--- config.mk ---
export PLATFORM = asap7
export DESIGN_NAME = fetch_queue_unit_flat
export DESIGN_NICKNAME = d
export VERILOG_FILES = /design/src/rtl/fetch_queue_unit_if.sv /design/src/rtl/fetch_queue_unit.sv /design/src/flat_wrapper.sv
export SDC_FILE = /design/constraint.sdc
export NUM_CORES = 1
export LEC_CHECK = 0
export BUFFER_PORTS_ARGS = -buffer_cell BUFx2_ASAP7_75t_R
export CAP_MARGIN = 25
export CORE_MARGIN = 1.5
export CORE_UTILIZATION = 30
export CORNER = BC
export CTS_BUF_LIST = BUFx16f_ASAP7_75t_R
export DETAILED_ROUTE_END_ITERATION = 6
export HOLD_SLACK_MARGIN = 10.0
export PLACE_DENSITY_LB_ADDON = 0.15
export SYNTH_ARGS = -nofsm -noshare
export SYNTH_HDL_FRONTEND = slang
export SYNTH_SLANG_ARGS = --single-unit
--- constraint.sdc ---
# times in ps, capacitances in fF
create_clock -name clk -period 320 [get_ports clk]
set_clock_uncertainty 20 [all_clocks]
set_input_delay 64 -clock clk [delete_from_list [all_inputs] [get_ports clk]]
set_output_delay 64 -clock clk [all_outputs]
set_load 2 [all_outputs]
--- src/rtl/fetch_queue_unit_if.sv ---
// Fetch unit bus bundle: redirect input, imem request/response channels and decode output.
//   master : fetch unit side (drives imem request and decode output)
//   slave  : environment side (drives redirect, imem response and decode ready)
interface fetch_queue_unit_if #(
   parameter int unsigned XLEN = 32
);
   logic            redirect_valid;
   logic [XLEN-1:0] redirect_pc;
   logic            imem_req_valid;
   logic            imem_req_ready;
   logic [XLEN-1:0] imem_req_addr;
   logic            imem_resp_valid;
   logic [31:0]     imem_resp_data;
   logic            imem_resp_err;
   logic            out_valid;
   logic            out_ready;
   logic [XLEN-1:0] out_pc;
   logic [31:0]     out_instr;
   logic [1:0]      out_fault;

   modport master (
      input  redirect_valid, redirect_pc,
      output imem_req_valid, imem_req_addr,
      input  imem_req_ready,
      input  imem_resp_valid, imem_resp_data, imem_resp_err,
      output out_valid, out_pc, out_instr, out_fault,
      input  out_ready
   );

   modport slave (
      output redirect_valid, redirect_pc,
      input  imem_req_valid, imem_req_addr,
      output imem_req_ready,
      output imem_resp_valid, imem_resp_data, imem_resp_err,
      input  out_valid, out_pc, out_instr, out_fault,
      output out_ready
   );
endinterface

--- src/rtl/fetch_queue_unit.sv ---
// Fetch stage: owns the fetch PC, issues pipelined imem requests, buffers returned words in an
// instruction queue toward decode, and handles a merged redirect that flushes the queue and
// discards in-flight responses.
//   clk, reset : clock, synchronous active-high reset
//   bus        : fetch_queue_unit_if.master (redirect, imem req/resp, decode output)
module fetch_queue_unit #(
   parameter int unsigned     XLEN            = 32,
   parameter logic [XLEN-1:0] RESET_PC        = '0,
   parameter int unsigned     QDEPTH          = 4,
   parameter int unsigned     MAX_OUTSTANDING = 2
) (
   input logic                clk,
   input logic                reset,
   fetch_queue_unit_if.master bus
);
   localparam int unsigned CW = $clog2(QDEPTH + 1);
   localparam int unsigned QW = $clog2(QDEPTH);
   localparam int unsigned TW = (MAX_OUTSTANDING > 1) ? $clog2(MAX_OUTSTANDING) : 1;
   localparam logic [31:0] NOP_INSTR = 32'h0000_0013;

   typedef enum logic {ST_RUN = 1'b0, ST_HALT = 1'b1} state_t;

   typedef struct packed {
      logic [XLEN-1:0] pc;
      logic [31:0]     instr;
      logic [1:0]      fault;
   } entry_t;

   state_t          r_state, w_state_nxt;
   logic [XLEN-1:0] r_pc;
   logic [CW-1:0]   r_inflight, r_drop, r_count;
   logic [QW-1:0]   r_wptr, r_rptr;
   entry_t          r_q [QDEPTH];
   logic [XLEN-1:0] r_tag [MAX_OUTSTANDING];
   logic [TW-1:0]   r_tag_wptr, r_tag_rptr;

   logic            w_req_valid, w_req_fire, w_resp, w_stale;
   logic            w_redir, w_redir_bad, w_resp_push, w_push, w_pop;
   logic [CW-1:0]   w_inflight_nxt;
   logic [QW-1:0]   w_push_idx;
   entry_t          w_push_entry;

   function automatic logic [TW-1:0] tag_inc(input logic [TW-1:0] p);
      return (p == TW'(MAX_OUTSTANDING - 1)) ? '0 : p + TW'(1);
   endfunction

   // Handshake qualifiers
   always_comb begin
      w_req_fire     = w_req_valid & bus.imem_req_ready;
      w_resp         = bus.imem_resp_valid;
      w_stale        = (r_drop != '0);
      w_redir        = bus.redirect_valid;
      w_redir_bad    = w_redir & (bus.redirect_pc[1:0] != 2'b00);
      // Responses are only queued in RUN; after an access fault the rest are discarded
      w_resp_push    = w_resp & ~w_stale & (r_state == ST_RUN) & ~w_redir;
      w_push         = w_resp_push | w_redir_bad;
      w_pop          = (r_count != '0) & bus.out_ready & ~w_redir;
      w_inflight_nxt = r_inflight + CW'(w_req_fire) - CW'(w_resp);
      w_push_idx     = w_redir ? '0 : r_wptr;
   end

   // Entry written into the queue this cycle
   always_comb begin
      w_push_entry = '{pc: r_tag[r_tag_rptr], instr: bus.imem_resp_data, fault: 2'b00};
      if (w_redir_bad) begin
         w_push_entry = '{pc: bus.redirect_pc, instr: NOP_INSTR, fault: 2'b10};
      end else if (bus.imem_resp_err) begin
         w_push_entry.instr = NOP_INSTR;
         w_push_entry.fault = 2'b01;
      end
   end

   // FSM state register
   always_ff @(posedge clk) begin
      if (reset) r_state <= ST_RUN;
      else       r_state <= w_state_nxt;
   end

   // FSM next state
   always_comb begin
      w_state_nxt = r_state;
      if (w_redir)                                w_state_nxt = w_redir_bad ? ST_HALT : ST_RUN;
      else if (w_resp_push && bus.imem_resp_err)  w_state_nxt = ST_HALT;
   end

   // FSM outputs; request issue reserves queue space for every in-flight word
   always_comb begin
      w_req_valid = ~reset & (r_state == ST_RUN)
                  & (r_inflight < CW'(MAX_OUTSTANDING))
                  & (({1'b0, r_count} + {1'b0, r_inflight}) < (CW + 1)'(QDEPTH));
      bus.imem_req_valid = w_req_valid;
      bus.imem_req_addr  = r_pc;
      bus.out_valid      = (r_count != '0);
      bus.out_pc         = r_q[r_rptr].pc;
      bus.out_instr      = r_q[r_rptr].instr;
      bus.out_fault      = (r_count != '0) ? r_q[r_rptr].fault : 2'b00;
   end

   // Queue and tag storage (no reset needed; guarded by counters)
   always_ff @(posedge clk) begin
      if (!reset && w_req_fire) r_tag[r_tag_wptr]  <= r_pc;
      if (!reset && w_push)     r_q[w_push_idx]    <= w_push_entry;
   end

   // PC, counters and pointers
   always_ff @(posedge clk) begin
      if (reset) begin
         r_pc       <= RESET_PC;
         r_inflight <= '0;
         r_drop     <= '0;
         r_count    <= '0;
         r_wptr     <= '0;
         r_rptr     <= '0;
         r_tag_wptr <= '0;
         r_tag_rptr <= '0;
      end else begin
         if (w_req_fire) r_tag_wptr <= tag_inc(r_tag_wptr);
         if (w_resp)     r_tag_rptr <= tag_inc(r_tag_rptr);
         r_inflight <= w_inflight_nxt;
         if (w_redir) begin
            // Everything still outstanding after this edge belongs to the old stream
            r_drop <= w_inflight_nxt;
            r_rptr <= '0;
            if (w_redir_bad) begin
               r_wptr  <= QW'(1);
               r_count <= CW'(1);
            end else begin
               r_pc    <= bus.redirect_pc;
               r_wptr  <= '0;
               r_count <= '0;
            end
         end else begin
            if (w_req_fire)        r_pc   <= r_pc + XLEN'(4);
            if (w_resp && w_stale) r_drop <= r_drop - CW'(1);
            if (w_push)            r_wptr <= r_wptr + QW'(1);
            if (w_pop)             r_rptr <= r_rptr + QW'(1);
            r_count <= r_count + CW'(w_push) - CW'(w_pop);
         end
      end
   end
endmodule

--- src/flat_wrapper.sv ---
// flat-port wrapper written by rule: the top's interface ports become plain ports
module fetch_queue_unit_flat 
#(
   parameter int unsigned     XLEN            = 32,
   parameter logic [XLEN-1:0] RESET_PC        = '0,
   parameter int unsigned     QDEPTH          = 4,
   parameter int unsigned     MAX_OUTSTANDING = 2
)
  (clk, reset, bus_redirect_valid, bus_redirect_pc, bus_imem_req_valid, bus_imem_req_addr, bus_imem_req_ready, bus_imem_resp_valid, bus_imem_resp_data, bus_imem_resp_err, bus_out_valid, bus_out_pc, bus_out_instr, bus_out_fault, bus_out_ready);
  fetch_queue_unit_if #(.XLEN(XLEN)) bus_i ();
  input logic clk;
  input logic reset;
  input wire logic [$bits(bus_i.redirect_valid)-1:0] bus_redirect_valid;
  input wire logic [$bits(bus_i.redirect_pc)-1:0] bus_redirect_pc;
  output wire logic [$bits(bus_i.imem_req_valid)-1:0] bus_imem_req_valid;
  output wire logic [$bits(bus_i.imem_req_addr)-1:0] bus_imem_req_addr;
  input wire logic [$bits(bus_i.imem_req_ready)-1:0] bus_imem_req_ready;
  input wire logic [$bits(bus_i.imem_resp_valid)-1:0] bus_imem_resp_valid;
  input wire logic [$bits(bus_i.imem_resp_data)-1:0] bus_imem_resp_data;
  input wire logic [$bits(bus_i.imem_resp_err)-1:0] bus_imem_resp_err;
  output wire logic [$bits(bus_i.out_valid)-1:0] bus_out_valid;
  output wire logic [$bits(bus_i.out_pc)-1:0] bus_out_pc;
  output wire logic [$bits(bus_i.out_instr)-1:0] bus_out_instr;
  output wire logic [$bits(bus_i.out_fault)-1:0] bus_out_fault;
  input wire logic [$bits(bus_i.out_ready)-1:0] bus_out_ready;
  assign bus_i.redirect_valid = bus_redirect_valid;
  assign bus_i.redirect_pc = bus_redirect_pc;
  assign bus_imem_req_valid = bus_i.imem_req_valid;
  assign bus_imem_req_addr = bus_i.imem_req_addr;
  assign bus_i.imem_req_ready = bus_imem_req_ready;
  assign bus_i.imem_resp_valid = bus_imem_resp_valid;
  assign bus_i.imem_resp_data = bus_imem_resp_data;
  assign bus_i.imem_resp_err = bus_imem_resp_err;
  assign bus_out_valid = bus_i.out_valid;
  assign bus_out_pc = bus_i.out_pc;
  assign bus_out_instr = bus_i.out_instr;
  assign bus_out_fault = bus_i.out_fault;
  assign bus_i.out_ready = bus_out_ready;
  fetch_queue_unit #(.XLEN(XLEN), .RESET_PC(RESET_PC), .QDEPTH(QDEPTH), .MAX_OUTSTANDING(MAX_OUTSTANDING)) u_core (.clk(clk), .reset(reset), .bus(bus_i));
endmodule
==> metrics.txt, run 1 <==
final worst slack -3.23 ps; crit path max-delay cell type DFFHQNx3; commonest non-fill, non-tap cell in the layout DFFHQNx1; RSZ-0062 raised after global routing yes; htree depth 1; final instance count without filler cells between 2000 and 3000; Yosys top cell by area DFFHQNx1; VDD IR max approximately 0.0081 V; failing checks negative setup slack; drt initial violations around 370; #FFs+latches synth ~380; vias in the first global route about 17000; Pwr Density 20200 mW/mm²; status complete, but fails checks; Syn-to-layout area delta 12.7%; WHS Path Cells 4; drc violations 0; YS warnings 1; post-synthesis adder-cell area fraction less than 1%; synth top area cells DFFHQNx1 42%, AO21x1 10%, OA21x2 9.0%, NAND2x1 7.7%, NOR2x1 4.9%; Clock transition at path regs approximately 13 ps; FF-to-FF path depth 6; share of cells above drive strength 1 roughly 38%; Crit. path cell count 7; Worst slew margin 66.1%; Min Hold Slack 16.7 ps; router iterations before antenna repair 4; largest net degree at the start of global routing 48; R2R Path Start u_core.r_inflight[1]; worst stage delay on the critical path between 40 and 50 ps; period utilization 101%; Power Total a little over 6 mW; Cells after DPL 2493; most frequent cells in the layout 376 x DFFHQNx1, 307 x AO21x1, 234 x NAND2x1; fin crit period 323 ps; first-pass GRT wire length between 9000 and 10000 µm; hold path endpoint u_core.r_q[3][9]; Pleak 206 nW; detailed-route wire length per cell around 2.6 µm; Worst Path Required between 200 and 250 ps; ys async rst share 0%; num rows 109; synth unique cells 39; XOR/XNOR share of the synthesized area 0.544%; Fill cells between 4000 and 5000; HPWL after DPL ~4500 µm; total grt overflow 0; simple-gate portion of the synthesized area 22.5%; die width roughly 33 µm; Synth top area share 41.6%; count of buffers from port buffering 170; Arr. time, crit path 239 ps; routability cong. roughly 0.54; Routed WL just under 7000 µm; r2r setup slk ~42 ps; Die Y 32.8 µm; Avg Inst Size Synth 0.124 µm²; final net count 2406; Initial Utilization between 30 and 40%; clock sink count ~380; Max Cap Violations 0; CTS max path bufs 3; die area approximately 0.0011 mm²; dominant register cell in the synthesized netlist DFFHQNx1; Root Buffer BUFx16f; Worst Setup End Kind output pin; Hold Path Class input port to register; register area share after synthesis about two fifths; Mapped Cells approximately 2100; worst skew pair latency roughly 63 ps; CTS tree done; antenna cells 0; crit-path cells BUFx4f, BUFx12f, BUFx12f, NAND2x1, OA211x2, AO21x1, BUFx2; Num CTS Buffers 23; compound-gate portion of the synthesized area between 20% and 30%; Setup crit start kind register; Buf/Inv on CP 4; RR Endpoint u_core.r_drop[1]; DRT M2 WL between 3000 and 4000 µm; final instance area around 300 µm²; Setup Viol. Count Final 17; mapped cell area around 270 µm²; vias per std cell 7.27; CP dominant cell by count BUFx12f; Fin. Hold Viols 0; Worst Max-Slew Pin Slew about 110 ps; fmax between 3000 and 4000 MHz; final max-slew violation count 0; critical path fanouts, max 16; length of routed M4 wiring around 500 µm; largest family of logic cells by synthesized area compound AO/OA/AOI/OAI gates; Detail Route M3 WL 3020 µm; Vias between 15000 and 20000; antenna viol nets, final 0; Top Ports roughly 170; net count of the mapped netlist between 2000 and 2500; dpl ws approximately 20 ps; Total GRT Usage about 7.2%; worst hold start bus_imem_resp_data[7]; critical path class register to output pin; Core ar. approximately 870 µm²; DP Area between 200 and 300 µm²; CP top delay family buffers and inverters
synthesized netlist by cell type (6+ instances only):
master,n
OR3x1,56
NOR2x1,150
BUFx2,144
INVx1,213
DFFHQNx1,379
NAND2x1,234
AO32x1,9
OR4x1,14
AND2x2,76
BUFx6f,10
AO22x1,6
AND3x1,41
OA21x2,233
AOI211x1,8
OR2x2,72
OAI21x1,8
BUFx3,7
AOI21x1,15
AO21x1,313
AOI221x1,6
OA211x2,103
registers in the layout (all words and copies together) (netlist names), named ones only:
| register | cells |
|---|---|
| u_core.r_q | 264 |
| u_core.r_tag | 64 |
| u_core.bus.imem_req_addr | 32 |
| u_core.r_count | 3 |
| u_core.r_drop | 3 |
| u_core.r_inflight | 3 |
| u_core.r_rptr | 2 |
| u_core.r_wptr | 2 |
| u_core.r_state | 1 |
| u_core.r_tag_rptr | 1 |
| u_core.r_tag_wptr | 1 |
cell families (layout without fill, tap and decap cells):
kind of cell / Yosys count / count (layout)
and+or+nand+nor: 668 / 668
AOI/OAI and AO/OA: 707 / 707
adders and majority gates: 1 / 1
xor gates and xnor gates: 9 / 9
DFF: 379 / 379
buffers and inverters: 378 / 585
metal layers:
metal | global-route usage [%] | up-vias | share of wire, %
M1 | - | 7478 | -
M2 | 18.7 | 10652 | 46
M3 | 13.6 | 811 | 44
M4 | 1.87 | 127 | 7.4
M5 | 1.18 | 0 | 2.3
M6 | 0 | 0 | 0
M7 | 0 | - | 0
repair_timing:
action	4_1_cts	5_1_grt
pin swaps	0	5
resized for setup	38	49
gates cloned	0	8
setup buffers	4	2
endpoints found under the hold margin	119	0
hold buffers	75	0
endpoints found under the setup margin	66	66
through the flow:
| stage | util, % | setup TNS, ps |
|---|---|---|
| after floorplan | - | 0 |
| after global placement | 32.1 | 0 |
| after detailed placement | 32.1 | 0 |
| after CTS | 33.9 | -388 |
| after global routing | 34.2 | -664 |
| final | 34.2 | -28.0 |
worst max path at each step:
stage / start / end / slack (ps)
6_report: register / bus_out_instr[8] / -3
3_5_place_dp: bus_redirect_valid / u_core.r_q[0][0] / 20
4_1_cts: register / bus_out_pc[2] / -9
3_3_place_gp: bus_redirect_valid / u_core.r_q[0][0] / 27
2_1_floorplan: reset / u_core.r_drop[2] / 25
5_1_grt: register / bus_out_fault[0] / -15
worst min-delay path, stage by stage:
cell    delay [ps]
BUFx2           10
BUFx2           13
AND3x1          10
AO21x1          12
cell type report:
cell class	instances	area, µm²	area share [%]
tap	273	7.96	2.66
clock inverter	16	1.04	0.346
clock buffer	24	7.70	2.57
sequential	379	111	37.0
inverter	214	9.37	3.13
timing repair buffer	331	29.6	9.90
multi-input combinational	1385	133	44.4
power by group:
| group | internal [mW] | leakage (nW) | switching (mW) | total [mW] |
|---|---|---|---|---|
| clock network | 0.704 | 8.46 | 0.680 | 1.38 |
| registers | 2.58 | 56.7 | 0.288 | 2.87 |
| logic | 1.03 | 141 | 0.762 | 1.79 |
Note: power is estimated with default switching activity, not from simulation.
==> run 2, diff against run 1 <==
--- a/config.mk
+++ b/config.mk
@@ -12,6 +12,7 @@
 export CORNER = BC
 export CTS_BUF_LIST = BUFx16f_ASAP7_75t_R
 export DETAILED_ROUTE_END_ITERATION = 6
+export GPL_TIMING_DRIVEN = 0
 export HOLD_SLACK_MARGIN = 10.0
 export PLACE_DENSITY_LB_ADDON = 0.15
 export SYNTH_ARGS = -nofsm -noshare
==> run 2 against run 1 <==
Compared with the run above: the flow now finishes without violations; via count grew 3.5%; total power up 2.2%; wire length rose by 9.6%; sequential power barely moved; global-route usage up 0.84 points; hold slack got worse by 2.1 ps; sequential share of layout area is 0.46 points lower; clock-buffer cell count grew 3; fmax is 2.2% higher; sequential cell count did not move; highest routed layer unchanged.
==> metrics.txt, run 2 (synthesized netlist as in run 1, its figures left out) <==
max reg flops approximately 260; most frequent cells in the layout 378 x DFFHQNx1, 364 x BUFx2, 310 x AO21x1; Worst Path Required around 240 ps; CTS max path bufs 3; Initial Utilization a little under a third; router iterations before antenna repair 4; Cells after DPL roughly 2600; first-pass GRT wire length 10800 µm; Routed WL 7460 µm; period utilization 98.9%; largest net degree at the start of global routing 24; critical path class register to output pin; final max-slew violation count 0; antenna cells 0; Pwr Density roughly 20000 mW/mm²; Num CTS Buffers 23; Pleak ~200 nW; final instance count without filler cells approximately 2700; FF+latch area between 100 and 150 µm²; Syn-to-layout area delta 14.0%; RSZ-0062 raised after global routing yes; status completed; Worst Setup End Kind output pin; fmax between 3000 and 4000 MHz; Internal Power 4.40 mW; Root Buffer BUFx16f; final net count 2485; Switching Fraction between 20% and 30%; Clock transition at path regs between 15 and 20 ps; Setup Viol. Count Final 0; drt initial violations 384; Worst slew margin about four fifths; detailed-route wire length per cell about 2.8 µm; Psw roughly 1.8 mW; Final Util around 35%; critical path fanouts, max 10; fin crit period between 300 and 400 ps; worst skew pair latency about 67 ps; Fin. Hold Viols 0; Vias 19731; vias per std cell around 7.3; Top Ports 171; Die Y roughly 33 µm; die area roughly 0.0011 mm²; routability cong. around 0.56; share of cells above drive strength 1 39.7%; vias in the first global route ~18000; num rows about 110; drc violations 0; Total GRT Usage about 8%; commonest non-fill, non-tap cell in the layout DFFHQNx1; Arr. time, crit path approximately 230 ps; combinational fraction of design power between 20% and 30%; CTS tree done; antenna viol nets, final 0; Fill cells 4246; HPWL after DPL approximately 5600 µm; count of buffers from port buffering between 150 and 200; Reg power frac between 40% and 50%; Hold Path Class input port to register; Clock power frac between 20 and 25%; Reg with most FFs u_core.r_q; clock sink count around 380; Core ar. about 870 µm²; Setup crit start kind register; htree depth 1; final worst slack approximately 3.7 ps; die width around 33 µm; VDD IR max roughly 0.0089 V; Max Cap Violations 0; total grt overflow 0; Worst Max-Slew Pin Slew roughly 67 ps; area of the multi-input gates approximately 130 µm²; dpl ws between 7 and 8 ps
-- run 2: cell count changes in the layout (fill, tap and decap cells not counted), moves of 5 or more --
cell     previous run  this run
BUFx12f            12         0
INVx1             217       212
BUFx3              67        17
BUFx6f             24        19
BUFx2             219       364
-- run 2: routing by layer --
metal  wire [µm]  GRT usage, %
M2          3300          19.9
M3          3480          16.3
M4           501          1.67
M5           173          1.23
M6             0             0
M7             0             0
-- run 2: per-stage QoR --
step           total power, mW  hold WS [ps]  TNS, ps  cell area [µm²]
5_1_grt                   6.38          11.9    -72.5              303
6_report                  6.18          14.7        0              303
4_1_cts                   6.22          10.0    -10.7              303
3_5_place_dp              4.72          17.1        0              286
3_3_place_gp              4.71          17.2        0              286
2_1_floorplan             4.38          15.9        0              266
-- run 2: path summary, 6_finish.rpt --
kind	start	to	depth (start not counted)	slack, ps
worst max-delay path	register	bus_out_pc[26]	6	4
worst min-delay path	bus_redirect_pc[11]	u_core.bus.imem_req_addr[11]	4	15
worst max register to register	u_core.r_inflight[1]	u_core.r_drop[2]	10	12
worst min register to register	u_core.bus.imem_req_addr[1]	u_core.bus.imem_req_addr[1]	1	17
-- run 2: worst max-delay path: stages, from the launching register on --
cell and delay, ps:
DFFHQNx1 48, BUFx6f 21, BUFx6f 21, NAND2x1 7
OA211x2 25, AO21x1 21, BUFx2 19
-- run 2: area by class of cell --
type | instances | area share (%)
inverters | 214 | 3.10
clock buffers | 27 | 2.86
well taps | 273 | 2.63
repair buffers | 246 | 5.93
multi-input cells | 1385 | 43.8
clock inverters | 15 | 0.515
flip-flops and latches | 379 | 36.5
plain buffers | 164 | 4.63
-- run 2: repair_timing --
action                                  4_1_cts  5_1_grt
pin swaps                                     0        0
hold buffers                                 77        0
resized for setup                            50        5
hold endpoints to repair                    109        0
endpoints found under the setup margin       66       48
setup buffers                                 1        0
-- run 2: power groups by stage --
| stage | registers, mW | logic (mW) | clock network [mW] |
|---|---|---|---|
| finish | 2.87 | 1.81 | 1.51 |
| CTS | 2.87 | 1.82 | 1.53 |
| global placement | 2.93 | 1.78 | 0 |
| detailed placement | 2.93 | 1.79 | 0 |
| floorplan | 2.91 | 1.47 | 0 |
| global route | 2.89 | 1.91 | 1.58 |
